--- src/rtl/vm2002_coin_acceptor_if.sv ---
`default_nettype none
// ============================================================================
// Module   : vm2002_coin_acceptor_if
// Purpose  : Coin, credit handshake and change signals between the vending
//            controller side (master) and the coin acceptor (slave).
// Revision : 1.0  initial release
// ============================================================================
interface vm2002_coin_acceptor_if #(
    parameter int CREDIT_W = 10
);
    logic                insert_coins;
    logic                select;
    logic                coin_valid;
    logic [1:0]          coin_type;
    logic                credit_ack;
    logic                credit_nack;
    logic [CREDIT_W-1:0] charge;
    logic [CREDIT_W-1:0] credit;
    logic                credit_valid;
    logic                start_timer;
    logic                timeout;
    logic                coin_reject;
    logic                change_pulse;
    logic [1:0]          change_type;
    logic                busy;

    modport master (
        output insert_coins, select, coin_valid, coin_type,
               credit_ack, credit_nack, charge,
        input  credit, credit_valid, start_timer, timeout,
               coin_reject, change_pulse, change_type, busy
    );

    modport slave (
        input  insert_coins, select, coin_valid, coin_type,
               credit_ack, credit_nack, charge,
        output credit, credit_valid, start_timer, timeout,
               coin_reject, change_pulse, change_type, busy
    );
endinterface
`default_nettype wire

--- src/rtl/vm2002_coin_acceptor.sv ---
`default_nettype none
// ============================================================================
// Module   : vm2002_coin_acceptor
// Purpose  : Coin collection, selection timer, credit hand-off and greedy
//            coin-by-coin change/refund payout for the vm2002 controller.
// Revision : 1.0  initial release
// ============================================================================
module vm2002_coin_acceptor #(
    parameter int CREDIT_W       = 10,
    parameter int MAX_CREDIT     = 500,
    parameter int TIMEOUT_CYCLES = 1000
) (
    input  logic                         clk,
    input  logic                         hrst,
    input  logic                         srst,
    vm2002_coin_acceptor_if.slave        bus
);

    localparam int TMR_W = (TIMEOUT_CYCLES > 1) ? $clog2(TIMEOUT_CYCLES) : 1;
    localparam logic [TMR_W-1:0]    c_tmr_load = TMR_W'(TIMEOUT_CYCLES - 1);
    localparam logic [CREDIT_W:0]   c_max_ext  = (CREDIT_W+1)'(MAX_CREDIT);
    localparam logic [CREDIT_W-1:0] c_nickel   = CREDIT_W'(5);

    typedef enum logic [1:0] {
        S_IDLE    = 2'd0,
        S_COLLECT = 2'd1,
        S_HOLD    = 2'd2,
        S_REFUND  = 2'd3
    } state_t;

    state_t              r_state, w_state_nxt;
    logic [CREDIT_W-1:0] r_credit, w_credit_nxt;
    logic [TMR_W-1:0]    r_timer, w_timer_nxt;
    logic                r_credit_valid, r_start_timer, r_busy;
    logic                r_timeout, w_timeout_nxt;
    logic                r_coin_reject, w_coin_reject_nxt;
    logic                r_change_pulse, w_change_pulse_nxt;
    logic [1:0]          r_change_type, w_change_type_nxt;

    logic [CREDIT_W-1:0] w_coin_val;
    logic [CREDIT_W:0]   w_sum;
    logic [1:0]          w_ref_type;
    logic [CREDIT_W-1:0] w_ref_val;

    always_comb begin
        w_coin_val = CREDIT_W'(5);
        case (bus.coin_type)
            2'b00:   w_coin_val = CREDIT_W'(5);
            2'b01:   w_coin_val = CREDIT_W'(10);
            2'b10:   w_coin_val = CREDIT_W'(25);
            default: w_coin_val = CREDIT_W'(100);
        endcase
    end

    assign w_sum = {1'b0, r_credit} + {1'b0, w_coin_val};

    // Greedy payout: largest denomination that still fits in the credit
    always_comb begin
        w_ref_type = 2'b00;
        w_ref_val  = CREDIT_W'(5);
        if (r_credit >= CREDIT_W'(100)) begin
            w_ref_type = 2'b11;
            w_ref_val  = CREDIT_W'(100);
        end else if (r_credit >= CREDIT_W'(25)) begin
            w_ref_type = 2'b10;
            w_ref_val  = CREDIT_W'(25);
        end else if (r_credit >= CREDIT_W'(10)) begin
            w_ref_type = 2'b01;
            w_ref_val  = CREDIT_W'(10);
        end
    end

    always_comb begin
        w_state_nxt        = r_state;
        w_credit_nxt       = r_credit;
        w_timer_nxt        = r_timer;
        w_timeout_nxt      = 1'b0;
        w_coin_reject_nxt  = bus.coin_valid;
        w_change_pulse_nxt = 1'b0;
        w_change_type_nxt  = 2'b00;

        case (r_state)
            S_IDLE: begin
                if (bus.insert_coins) begin
                    w_state_nxt = S_COLLECT;
                    w_timer_nxt = c_tmr_load;
                end
            end

            S_COLLECT: begin
                if (srst) begin
                    w_state_nxt = (r_credit != '0) ? S_REFUND : S_IDLE;
                end else if (r_timer == '0) begin
                    w_timeout_nxt = 1'b1;
                    w_state_nxt   = (r_credit != '0) ? S_REFUND : S_IDLE;
                end else begin
                    if (bus.coin_valid && (w_sum <= c_max_ext)) begin
                        w_credit_nxt      = w_sum[CREDIT_W-1:0];
                        w_timer_nxt       = c_tmr_load;
                        w_coin_reject_nxt = 1'b0;
                    end else begin
                        w_timer_nxt = r_timer - TMR_W'(1);
                    end
                    if (bus.select && (w_credit_nxt != '0)) begin
                        w_state_nxt = S_HOLD;
                    end
                end
            end

            S_HOLD: begin
                if (srst) begin
                    w_state_nxt = S_REFUND;
                end else if (bus.credit_nack ||
                             (bus.credit_ack && (bus.charge > r_credit))) begin
                    w_state_nxt = S_COLLECT;
                    w_timer_nxt = c_tmr_load;
                end else if (bus.credit_ack) begin
                    w_credit_nxt = r_credit - bus.charge;
                    w_state_nxt  = (bus.charge != r_credit) ? S_REFUND : S_IDLE;
                end
            end

            S_REFUND: begin
                // Pulse on alternate cycles; sub-nickel remainder is forfeited
                if (!r_change_pulse && (r_credit >= c_nickel)) begin
                    w_change_pulse_nxt = 1'b1;
                    w_change_type_nxt  = w_ref_type;
                    w_credit_nxt       = r_credit - w_ref_val;
                end else if (r_credit < c_nickel) begin
                    w_credit_nxt = '0;
                    w_state_nxt  = S_IDLE;
                end
            end

            default: begin
                w_state_nxt = S_IDLE;
            end
        endcase
    end

    always_ff @(posedge clk or posedge hrst) begin
        if (hrst) begin
            r_state        <= S_IDLE;
            r_credit       <= '0;
            r_timer        <= '0;
            r_credit_valid <= 1'b0;
            r_start_timer  <= 1'b0;
            r_busy         <= 1'b0;
            r_timeout      <= 1'b0;
            r_coin_reject  <= 1'b0;
            r_change_pulse <= 1'b0;
            r_change_type  <= 2'b00;
        end else begin
            r_state        <= w_state_nxt;
            r_credit       <= w_credit_nxt;
            r_timer        <= w_timer_nxt;
            r_credit_valid <= (w_state_nxt == S_HOLD);
            r_start_timer  <= (w_state_nxt == S_COLLECT);
            r_busy         <= (w_state_nxt != S_IDLE);
            r_timeout      <= w_timeout_nxt;
            r_coin_reject  <= w_coin_reject_nxt;
            r_change_pulse <= w_change_pulse_nxt;
            r_change_type  <= w_change_type_nxt;
        end
    end

    assign bus.credit       = r_credit;
    assign bus.credit_valid = r_credit_valid;
    assign bus.start_timer  = r_start_timer;
    assign bus.timeout      = r_timeout;
    assign bus.coin_reject  = r_coin_reject;
    assign bus.change_pulse = r_change_pulse;
    assign bus.change_type  = r_change_type;
    assign bus.busy         = r_busy;

endmodule
`default_nettype wire

--- src/flat_wrapper.sv ---
// flat-port wrapper written by rule: the top's interface ports become plain ports
module vm2002_coin_acceptor_flat 
#(
    parameter int CREDIT_W       = 10,
    parameter int MAX_CREDIT     = 500,
    parameter int TIMEOUT_CYCLES = 1000
)
  (clk, hrst, srst, bus_insert_coins, bus_select, bus_coin_valid, bus_coin_type, bus_credit_ack, bus_credit_nack, bus_charge, bus_credit, bus_credit_valid, bus_start_timer, bus_timeout, bus_coin_reject, bus_change_pulse, bus_change_type, bus_busy);
  vm2002_coin_acceptor_if #(.CREDIT_W(CREDIT_W)) bus_i ();
  input  logic clk;
  input  logic hrst;
  input  logic srst;
  input wire logic [$bits(bus_i.insert_coins)-1:0] bus_insert_coins;
  input wire logic [$bits(bus_i.select)-1:0] bus_select;
  input wire logic [$bits(bus_i.coin_valid)-1:0] bus_coin_valid;
  input wire logic [$bits(bus_i.coin_type)-1:0] bus_coin_type;
  input wire logic [$bits(bus_i.credit_ack)-1:0] bus_credit_ack;
  input wire logic [$bits(bus_i.credit_nack)-1:0] bus_credit_nack;
  input wire logic [$bits(bus_i.charge)-1:0] bus_charge;
  output wire logic [$bits(bus_i.credit)-1:0] bus_credit;
  output wire logic [$bits(bus_i.credit_valid)-1:0] bus_credit_valid;
  output wire logic [$bits(bus_i.start_timer)-1:0] bus_start_timer;
  output wire logic [$bits(bus_i.timeout)-1:0] bus_timeout;
  output wire logic [$bits(bus_i.coin_reject)-1:0] bus_coin_reject;
  output wire logic [$bits(bus_i.change_pulse)-1:0] bus_change_pulse;
  output wire logic [$bits(bus_i.change_type)-1:0] bus_change_type;
  output wire logic [$bits(bus_i.busy)-1:0] bus_busy;
  assign bus_i.insert_coins = bus_insert_coins;
  assign bus_i.select = bus_select;
  assign bus_i.coin_valid = bus_coin_valid;
  assign bus_i.coin_type = bus_coin_type;
  assign bus_i.credit_ack = bus_credit_ack;
  assign bus_i.credit_nack = bus_credit_nack;
  assign bus_i.charge = bus_charge;
  assign bus_credit = bus_i.credit;
  assign bus_credit_valid = bus_i.credit_valid;
  assign bus_start_timer = bus_i.start_timer;
  assign bus_timeout = bus_i.timeout;
  assign bus_coin_reject = bus_i.coin_reject;
  assign bus_change_pulse = bus_i.change_pulse;
  assign bus_change_type = bus_i.change_type;
  assign bus_busy = bus_i.busy;
  vm2002_coin_acceptor #(.CREDIT_W(CREDIT_W), .MAX_CREDIT(MAX_CREDIT), .TIMEOUT_CYCLES(TIMEOUT_CYCLES)) u_core (.clk(clk), .hrst(hrst), .srst(srst), .bus(bus_i));
endmodule
--- config.mk ---
export PLATFORM = ihp-sg13g2
export DESIGN_NAME = vm2002_coin_acceptor_flat
export DESIGN_NICKNAME = d
export VERILOG_FILES = /design/src/rtl/vm2002_coin_acceptor_if.sv /design/src/rtl/vm2002_coin_acceptor.sv /design/src/flat_wrapper.sv
export SDC_FILE = /design/constraint.sdc
export NUM_CORES = 1
export LEC_CHECK = 0
export BUFFER_PORTS_ARGS = -buffer_cell sg13g2_buf_2
export CAP_MARGIN = 20
export CORE_MARGIN = 24
export CORE_UTILIZATION = 40
export CTS_CLUSTER_SIZE = 4
export DETAILED_ROUTE_END_ITERATION = 12
export GPL_ROUTABILITY_DRIVEN = 0
export PLACE_DENSITY = 0.65
export RECOVER_POWER = 25
export SLEW_MARGIN = 10
export SYNTH_ARGS = -nofsm -noshare
export SYNTH_HDL_FRONTEND = slang
export SYNTH_SLANG_ARGS = --single-unit
--- constraint.sdc ---
create_clock -name clk -period 3.7 [get_ports clk]
set_clock_uncertainty 0.2 [all_clocks]
set_input_delay 0.37 -clock clk [delete_from_list [all_inputs] [get_ports clk]]
set_output_delay 0.37 -clock clk [all_outputs]
set_load 0.005 [all_outputs]
==> key figures, run 1 <==
Place
  – Place WS: ~0.85 ns
  – Final HPWL DP: roughly 11,000 µm
  – Cells after DPL: roughly 530
  – IO Port Bufs: 37

Power
  – Switching share of total power: 0.456
  – PnR Total Power: about 2.2 mW
  – Worst vdd ir: approximately 4500 µV
  – PwrDens: 354 mW/mm²
  – Net switching power: 0.996 mW
  – Seq pwr share: 0.317
  – Leakage: 513 nW
  – Internal power: about 1.2 mW
  – Clk pwr share: 0.078
  – Combinational share of power: 0.606

Timing
  – Final setup viols: 0
  – Pins over their fanout limit: 0
  – Final Max Slew Viols: 0
  – Relative slew margins: 0.819
  – Min cycle time layout: 2.71 ns
  – Setup TNS: 0 ns
  – RSZ-0062 raised after global routing: no
  – Hold Violations, Final: 0
  – Slew @ Worst Pin: roughly 0.45 ns
  – Final setup margin: ~1 ns
  – Crit share post-route: 0.734
  – Max Clk Rate: about 0.37 GHz

CTS
  – # hold bufs at CTS: 0
  – Clock insertion delay at the later pin of the skew report: about 0.22 ns
  – TritonCTS clock tree: built
  – Root buf cell: buf_4
  – CTS H-tree lvls: 3
  – Clock-pin slew on the worst setup and hold paths: approximately 0.04 ns
  – Post-CTS resize count: 0
  – Post-CTS setup buffers: 0
  – Clk sinks: 30
  – CTS Buf Count: 9
  – Clock buffer depth: 2

Die
  – Ports: 38
  – Tap cells: 0
  – Rows: 31
  – Vert. Die Dim: around 170 µm
  – Die area: between 0.02 and 0.03 mm²
  – Die W: 169 µm
  – Initial Util: 0.414
  – CORE AREA: around 0.014 mm²

Critical path
  – Reg-to-Reg Start: u_core.bus.credit[4]
  – Crit path launch type: input pin
  – Critical Path RT: about 3.6 ns
  – Worst-path fanout max: 8
  – Worst EP arrival: roughly 2.6 ns
  – FF-to-FF path depth: 12
  – R2r setup slk: approximately 1 ns
  – Kind of critical path: input pin to flip-flop
  – Worst r2r dst: u_core.bus.credit[8]
  – Worst setup EP type: flip-flop

Hold path
  – Worst Hold Class: flip-flop to flip-flop
  – Worst Hold Launch: u_core.r_timer[8]
  – WHS Path Cells: 1
  – Worst Hold Endpoint: u_core.r_timer[8]

Route
  – Drt total wl: 13,900 µm
  – Vias/cell: between 6 and 7
  – DRT Metal2 WL: about 6700 µm
  – Final ANT Viol Nets: 0
  – DRC errors left: 0
  – Routed via count: 3,611
  – Metal3 wire len: about 6300 µm
  – Initial DRC count: about 300
  – Drt wl/cell: between 20 and 30 µm
  – Drt pass-1 iters: 5
  – Metal4 wire len: 841 µm

GRT
  – Overflow after GRT: 0
  – Metal3 usage: 0.110
  – Vias in the first global route: ~3,600
  – All-Layer GR Usage: 0.0667
  – Metal4 Use GR: 0.00236
  – Global-route wire length before repair: 22,300 µm
  – Largest net degree at the start of global routing: 9
  – Global routing's busiest layer: Metal2
  – Metal2 global-route usage: 0.160
  – Initial antenna violation count: 0

Synthesis
  – Post-Synthesis Mean Instance Area: between 10 and 15 µm²
  – Mapped Area: between 0.005 and 0.006 mm²
  – Sequential share of the synthesized area: 0.251
  – Yosys reg bits: 30
  – Yosys cell types: 35
  – Synth Instances: just under 500
  – Synth warn: 1
  – Post-Syn Nets: approximately 510

Final layout
  – Diodes inserted: 0
  – Final core utilization: 0.437
  – Layout Cells excl Fill: approximately 540
  – Share of post-route cells with drive strength above 1: 0.0840
  – Commonest non-fill, non-tap cells in the layout: o21ai_1, a21oi_1, nor2_1
  – Commonest non-fill, non-tap cell in the layout: o21ai_1
  – Area growth, synth to finish: 5.52%
  – Final layout net count: 556

Outcome
  – Status: finished clean

Flow run
  – Max-cap violations: 0
## stage by stage
step | area [µm²] | hold slack, ns
3_3_place_gp | 6040 | 0.0889
4_1_cts | 6180 | 0.107
6_report | 6170 | 0.101
2_1_floorplan | 5850 | 0.0656
3_5_place_dp | 6040 | 0.0959
5_1_grt | 6170 | 0.135
## flip-flops by register name (all words and copies together), names as in the netlist
register and count:
u_core.r_timer 10, u_core.r_state 2, u_core.bus.credit_valid 1, u_core.bus.start_timer 1, u_core.bus.credit 10, u_core.bus.change_pulse 1, u_core.bus.coin_reject 1, u_core.bus.busy 1
u_core.bus.timeout 1, u_core.bus.change_type 2
## layer usage
layer / vias to the layer above / part of all wire
Metal1: 1830 / -
Metal2: 1640 / 0.49
Metal3: 139 / 0.45
Metal4: 2 / 0.061
Metal5: - / 0.0017
## power by group through the flow
stage	clock network [mW]	logic, mW	registers, mW
after floorplan	0	1.04	0.647
after detailed placement	0	1.31	0.694
after global routing	0.188	1.48	0.706
after global placement	0	1.29	0.692
after CTS	0.175	1.31	0.691
final	0.170	1.32	0.692
## how the worst max path moves through the flow
stage,from,to,slack (ns)
2_1_floorplan,bus_coin_type[0],u_core.r_timer[4],1.29
6_report,bus_coin_type[1],u_core.bus.credit[8],0.99
3_3_place_gp,bus_coin_type[1],u_core.bus.credit[8],0.94
3_5_place_dp,bus_coin_type[1],u_core.bus.credit[8],0.85
4_1_cts,u_core.bus.credit[4],u_core.bus.credit[8],1.08
5_1_grt,u_core.bus.credit[0],u_core.bus.credit[4],0.82
## layout make-up
type / instances / area [µm²]
multi-input cells: 396 / 3830
clock inverters: 2 / 10.9
flip-flops and latches: 30 / 1470
inverters: 26 / 142
repair buffers: 73 / 582
fillers: 932 / 7950
clock buffers: 9 / 131
## cells in the mapped netlist, drive strengths merged
library cell | count | area (µm²)
or4 | 4 | 58.1
xnor2 | 15 | 218
or3 | 5 | 63.5
nor2 | 47 | 345
inv | 26 | 142
buf | 40 | 401
nand3 | 9 | 81.6
o21ai | 77 | 699
nand2 | 38 | 283
a21o | 10 | 127
nor4 | 10 | 109
nor2b | 12 | 109
or2 | 16 | 145
nand3b | 2 | 25.4
and2 | 15 | 140
a21oi | 48 | 441
dfrbpq | 30 | 1470
nand2b | 17 | 154
nand4 | 6 | 65.3
xor2 | 8 | 116
a22oi | 17 | 184
nor3 | 24 | 225
and4 | 1 | 14.5
mux2 | 4 | 72.6
and3 | 1 | 12.7
a221oi | 10 | 145
## logic make-up after synthesis
kind of cell	share of synthesized area
buf+inv	0.0928
simple gates	0.313
mux	0.0124
xor+xnor	0.0571
compound gates	0.273
flops	0.251
## worst max-delay path, stage by stage
cell      delay (ns)
buf_2           0.08
buf_1           0.13
xor2_1          0.13
o21ai_1         0.15
nand4_1         0.23
a21oi_1         0.25
a21oi_2         0.12
or4_1           0.26
o21ai_1         0.22
and2_2          0.19
buf_1           0.16
nor2_1          0.09
a221oi_1        0.17
o21ai_1         0.07
Power figures use the tool's default switching activity.
==> run 2: changes to the inputs <==
==> constraint.sdc (replaced) <==
create_clock -name clk -period 2.8 [get_ports clk]
set_clock_uncertainty 0.2 [all_clocks]
set_input_delay 0.28 -clock clk [delete_from_list [all_inputs] [get_ports clk]]
set_output_delay 0.28 -clock clk [all_outputs]
set_load 0.005 [all_outputs]
==> key figures, run 2 (synthesis gave the netlist of run 1 again) <==
Flow run
  – Max-cap violations: 0

Route
  – Metal3 wire len: 6380 µm
  – Top Layer Used: Metal5
  – Drt pass-1 iters: 4
  – Initial DRC count: ~310
  – Drt wl/cell: ~26 µm
  – Metal4 wire len: just over 600 µm
  – Final ANT Viol Nets: 0
  – Vias/cell: slightly below 7
  – Routed via count: 3,717
  – Drt total wl: approximately 14,000 µm
  – DRC errors left: 0
  – DRT Metal2 WL: between 7000 and 8000 µm

Die
  – Tap cells: 0
  – Die area: 0.0285 mm²
  – CORE AREA: 0.0141 mm²
  – Vert. Die Dim: 169 µm
  – Die W: approximately 170 µm
  – Rows: 31
  – Ports: 38
  – Initial Util: 0.414

Power
  – Leakage: around 500 nW
  – PwrDens: approximately 470 mW/mm²
  – Worst vdd ir: 3540 µV

CTS
  – CTS H-tree lvls: 3
  – TritonCTS clock tree: built
  – # hold bufs at CTS: 0
  – Clock insertion delay at the later pin of the skew report: between 0.2 and 0.25 ns
  – Root buf cell: buf_4
  – CTS Buf Count: 9
  – Clock buffer depth: 2
  – Clock-pin slew on the worst setup and hold paths: around 0.040 ns
  – Clk sinks: 30

Timing
  – Max Clk Rate: around 0.38 GHz
  – Final Max Slew Viols: 0
  – Pins over their fanout limit: 0
  – Hold Violations, Final: 0
  – Slew @ Worst Pin: about 0.35 ns
  – Setup TNS: 0 ns
  – Final setup margin: approximately 0.19 ns
  – Crit share post-route: 0.933
  – Final setup viols: 0
  – Relative slew margins: 0.860
  – Hold slack: 0.0693 ns
  – Min cycle time layout: 2.61 ns

Critical path
  – Crit path launch: u_core.bus.credit[1]
  – Worst-path fanout max: 8
  – R2r setup slk: about 0.19 ns
  – Worst r2r dst: u_core.bus.credit[6]
  – Worst setup EP type: flip-flop
  – Critical Path RT: approximately 2.7 ns
  – Kind of critical path: flip-flop to flip-flop
  – Crit path launch type: flip-flop
  – Worst EP arrival: between 2 and 3 ns
  – Crit path to: u_core.bus.credit[6]
  – FF-to-FF path depth: 13
  – Reg-to-Reg Start: u_core.bus.credit[1]

Place
  – Final HPWL DP: ~12,000 µm
  – Place WS: roughly 0.069 ns
  – Placed Area: ~0.0061 mm²
  – IO Port Bufs: 37
  – Cells after DPL: approximately 530

GRT
  – Global-route wire length before repair: 22,500 µm
  – Largest net degree at the start of global routing: 9
  – Overflow after GRT: 0
  – Vias in the first global route: 3,504
  – All-Layer GR Usage: 0.0680
  – Initial antenna violation count: 0

Final layout
  – Layout Cells excl Fill: 550
  – Final instance area: approximately 0.0063 mm²
  – Commonest non-fill, non-tap cells in the layout: o21ai_1, a21oi_1, buf_1
  – Final layout net count: 570
  – Share of post-route cells with drive strength above 1: 0.104
  – Diodes inserted: 0
  – Area growth, synth to finish: 7.70%
  – Commonest non-fill, non-tap cell in the layout: o21ai_1

Outcome
  – Status: finished clean

Hold path
  – Worst Hold Class: input pin to flip-flop
==> run 2: cell type report <==
| class | count | area [µm²] |
|---|---|---|
| fill | 940 | 7820 |
| multi-input combinational | 396 | 3840 |
| sequential | 30 | 1470 |
| timing repair buffer | 87 | 704 |
| clock inverter | 2 | 10.9 |
| clock buffer | 9 | 131 |
| inverter | 26 | 142 |
==> run 2: worst min path at each step <==
stage,start,endpoint,depth (start not counted)
finish,bus_coin_valid,u_core.bus.coin_reject,3
global route,bus_coin_valid,u_core.bus.coin_reject,3
CTS,bus_coin_valid,u_core.bus.coin_reject,3
detailed placement,u_core.r_timer[8],u_core.r_timer[8],1
global placement,u_core.r_timer[8],u_core.r_timer[8],1
floorplan,u_core.r_timer[9],u_core.bus.timeout,1
==> run 2: critical path, cell delays in order (launching register included) <==
cell	delay, ns
dfrbpq_1	0.23
buf_1	0.19
and2_1	0.17
nand3_1	0.13
and4_1	0.15
xnor2_1	0.18
a221oi_1	0.15
or4_1	0.26
o21ai_1	0.18
and2_2	0.19
buf_1	0.16
nor2_1	0.07
a221oi_1	0.14
o21ai_1	0.08
==> run 2: repair_timing <==
action	in CTS	in global routing
setup endpoints to repair	0	11
setup buffers	0	7
gates resized for setup	0	1
==> run 2: routing by layer <==
layer   vias to the layer above  GRT usage
Metal1                     1852          -
Metal2                     1736      0.167
Metal3                      125      0.110
Metal4                        4    0.00126
Metal5                        -          0
==> run 2: report_power, final <==
group / switching [mW] / internal [mW] / total [mW]
registers: 0.113 / 0.799 / 0.912
logic: 1.11 / 0.689 / 1.80
clock network: 0.110 / 0.120 / 0.230
total: 1.34 / 1.61 / 2.95
==> run 2: through the flow <==
stage | utilization | power [mW]
floorplan | - | 2.23
global placement | 0.432 | 2.65
detailed placement | 0.432 | 2.67
CTS | 0.442 | 2.91
global route | 0.446 | 3.21
finish | 0.446 | 2.95
==> run 3: changes to the inputs <==
--- a/config.mk
+++ b/config.mk
@@ -5,6 +5,7 @@
 export SDC_FILE = /design/constraint.sdc
 export NUM_CORES = 1
 export LEC_CHECK = 0
+export ABC_AREA = 1
 export BUFFER_PORTS_ARGS = -buffer_cell sg13g2_buf_2
 export CAP_MARGIN = 20
 export CORE_MARGIN = 24
@@ -12,7 +13,8 @@
 export CTS_CLUSTER_SIZE = 4
 export DETAILED_ROUTE_END_ITERATION = 12
 export GPL_ROUTABILITY_DRIVEN = 0
-export PLACE_DENSITY = 0.65
+export GPL_TIMING_DRIVEN = 0
+export PLACE_DENSITY = 0.66
 export RECOVER_POWER = 25
 export SLEW_MARGIN = 10
 export SYNTH_ARGS = -nofsm -noshare
==> constraint.sdc (replaced) <==
create_clock -name clk -period 3.1 [get_ports clk]
set_clock_uncertainty 0.2 [all_clocks]
set_input_delay 0.31 -clock clk [delete_from_list [all_inputs] [get_ports clk]]
set_output_delay 0.31 -clock clk [all_outputs]
set_load 0.005 [all_outputs]
==> key figures, run 3 <==
Power
  – PwrDens: 442 mW/mm²
  – Worst vdd ir: approximately 9500 µV
  – Leakage: about 440 nW

Critical path
  – Worst EP arrival: 2.70 ns
  – Crit path launch: u_core.bus.credit[1]
  – Worst-path fanout max: 8
  – Reg-to-Reg Start: u_core.bus.credit[1]
  – Kind of critical path: flip-flop to flip-flop
  – Worst setup EP type: flip-flop
  – Critical Path RT: between 2 and 3 ns
  – CP max-delay cell: xor2_1
  – CP cell instances: buf_8 > buf_2 > xor2_1 > or2_1 > nor2b_1 > a21oi_1 > a21oi_1 > o21ai_1 > a21oi_1 > nand2b_1 > nand3_1 > nand3_1 > nand2_1 > nand2b_1 > nand2_1 > nand2_1 > buf_2 > buf_1 > nor2_1 > a22oi_1
  – Crit path launch type: flip-flop
  – Max stage delay on crit path: approximately 0.24 ns

Place
  – Final HPWL DP: about 9600 µm
  – Cells after DPL: 514
  – Placed Area: 0.00567 mm²
  – IO Port Bufs: 35
  – Place WS: a little over 0.1 ns

Die
  – Die area: around 0.026 mm²
  – Initial Util: 0.418
  – Die W: ~160 µm
  – Ports: 38
  – Rows: 29
  – Vert. Die Dim: around 160 µm
  – CORE AREA: between 0.01 and 0.015 mm²
  – Tap cells: 0

Synthesis
  – Yosys reg bits: 30
  – Yosys cell types: 31
  – Most common cell in the netlist: nand2_1
  – Mapped Area: around 0.0052 mm²
  – Post-synthesis compound-gate area fraction: 0.163
  – Simple-gate share of the synthesized area: 0.380
  – Dominant cell type by area after synthesis: dfrbpq_1
  – XOR/XNOR share of the synthesized area: 0.0609
  – Synth top area share: 0.280
  – Post-Synthesis Mean Instance Area: approximately 11 µm²
  – Post-Syn Nets: about 480
  – Post-synth top cells: nand2_1, inv_1, nor2_1
  – Multiplexer area fraction after synthesis: 0
  – Top cells by area, synth: dfrbpq_1, nand2_1, nor2_1, o21ai_1, nand3_1
  – Synth warn: 1
  – Largest family of logic cells by synthesized area: simple AND/OR/NAND/NOR gates
  – Top_reg_cell synth: dfrbpq_1
  – Synth Instances: 463
  – Sequential share of the synthesized area: 0.280

Route
  – Routed via count: between 3,000 and 4,000
  – Drt total wl: ~12,000 µm
  – DRC errors left: 0
  – Drt wl/cell: ~22 µm
  – Metal4 wire len: about 510 µm
  – DRT Metal2 WL: around 5600 µm
  – Metal3 wire len: 5550 µm
  – Drt pass-1 iters: 4
  – Initial DRC count: around 150
  – Vias/cell: between 5 and 6
  – Final ANT Viol Nets: 0

CTS
  – CTS Buf Count: 9
  – Clock insertion delay at the later pin of the skew report: roughly 0.22 ns
  – TritonCTS clock tree: built
  – CTS H-tree lvls: 3
  – Clock-pin slew on the worst setup and hold paths: ~0.040 ns
  – # hold bufs at CTS: 0
  – Root buf cell: buf_4
  – Clock buffer depth: 2
  – Clk sinks: 30

GRT
  – Vias in the first global route: ~3,000
  – Initial antenna violation count: 0
  – Global-route wire length before repair: between 15,000 and 20,000 µm
  – Largest net degree at the start of global routing: 9
  – All-Layer GR Usage: 0.0614
  – Overflow after GRT: 0

Timing
  – Slew @ Worst Pin: ~0.32 ns
  – Hold Violations, Final: 0
  – Setup TNS: 0 ns
  – Min cycle time layout: around 2.8 ns
  – Relative slew margins: 0.871
  – Pins over their fanout limit: 0
  – Crit share post-route: 0.909
  – Final setup margin: approximately 0.28 ns
  – Final setup viols: 0
  – RSZ-0062 raised after global routing: no
  – Hold slack: around 0.054 ns
  – Max Clk Rate: 0.355 GHz
  – Final Max Slew Viols: 0

Final layout
  – Final instance area: between 0.005 and 0.006 mm²
  – Area growth, synth to finish: 10.9%
  – Diodes inserted: 0
  – Layout Cells excl Fill: about 530
  – Commonest non-fill, non-tap cells in the layout: nand2_1, inv_1, nor2_1
  – Share of post-route cells with drive strength above 1: 0.154
  – Commonest non-fill, non-tap cell in the layout: nand2_1
  – Final layout net count: 546

Outcome
  – Status: finished clean

Hold path
  – Worst Hold Launch: srst
  – Worst Hold Class: input pin to flip-flop

Flow run
  – Max-cap violations: 0
## run 3: cell types whose count changed after synthesis, moves of 9 or more
cell	delta
buf_1	-18
and2_1	-11
a221oi_1	-9
o21ai_1	-35
nand3_1	+31
or2_1	-15
inv_1	+38
nand2_1	+40
nor3_1	-16
nand2_2	+16
nor2_1	+12
a21oi_1	-17
## run 3: logic make-up (layout without fill, tap and decap cells)
group | count (synthesis) | in the layout
flip-flops | 30 | 30
XOR/XNOR | 22 | 22
AO/OA/AOI/OAI | 89 | 89
buffers and inverters | 84 | 147
AND/OR/NAND/NOR | 238 | 238
## run 3: worst paths after layout
| kind | end | depth (start not counted) | slack (ns) |
|---|---|---|---|
| max in group asynchronous | u_core.bus.timeout | 5 | 1.84 |
| worst max-delay path | u_core.bus.credit[7] | 20 | 0.28 |
| worst max register to register | u_core.bus.credit[7] | 20 | 0.28 |
| worst min-delay path | u_core.bus.timeout | 2 | 0.05 |
| worst min register to register | u_core.r_timer[4] | 2 | 0.12 |
| min in group asynchronous | u_core.r_state[0] | 3 | 0.30 |
## run 3: layout make-up
| class | instances | area [µm²] |
|---|---|---|
| buffer | 17 | 232 |
| fill | 825 | 6710 |
| clock buffer | 9 | 131 |
| clock inverter | 2 | 10.9 |
| multi-input combinational | 349 | 3170 |
| inverter | 67 | 370 |
| timing repair buffer | 52 | 428 |
| sequential | 30 | 1470 |
## run 3: metrics by stage
stage,util,power (mW)
after floorplan,-,1.94
after global placement,0.444,2.28
after detailed placement,0.453,2.35
after CTS,0.464,2.57
after global routing,0.464,2.80
final,0.464,2.57
## run 3: power breakdown
part,total (mW),switching (mW),internal [mW]
logic,1.56,0.960,0.602
registers,0.796,0.0528,0.743
clock network,0.208,0.0994,0.108
## run 3: layer usage
layer	part of all wire	GRT usage
Metal2	0.48	0.146
Metal3	0.48	0.104
Metal4	0.044	0
Metal5	0	0
## run 3: worst max-delay path, delay by kind of cell, from the launching register on
kind                   cells  cell delay (ns)
flip-flops                 1             0.21
AO/OA/AOI/OAI              5             0.63
AND/OR/NAND/NOR           10             0.91
XOR/XNOR                   1             0.24
buffers and inverters      4             0.50
## run 3: timing repair
item / 4_1_cts / 5_1_grt
setup buffers: 0 / 1
endpoints found under the setup margin: 0 / 13
resized for setup: 0 / 3
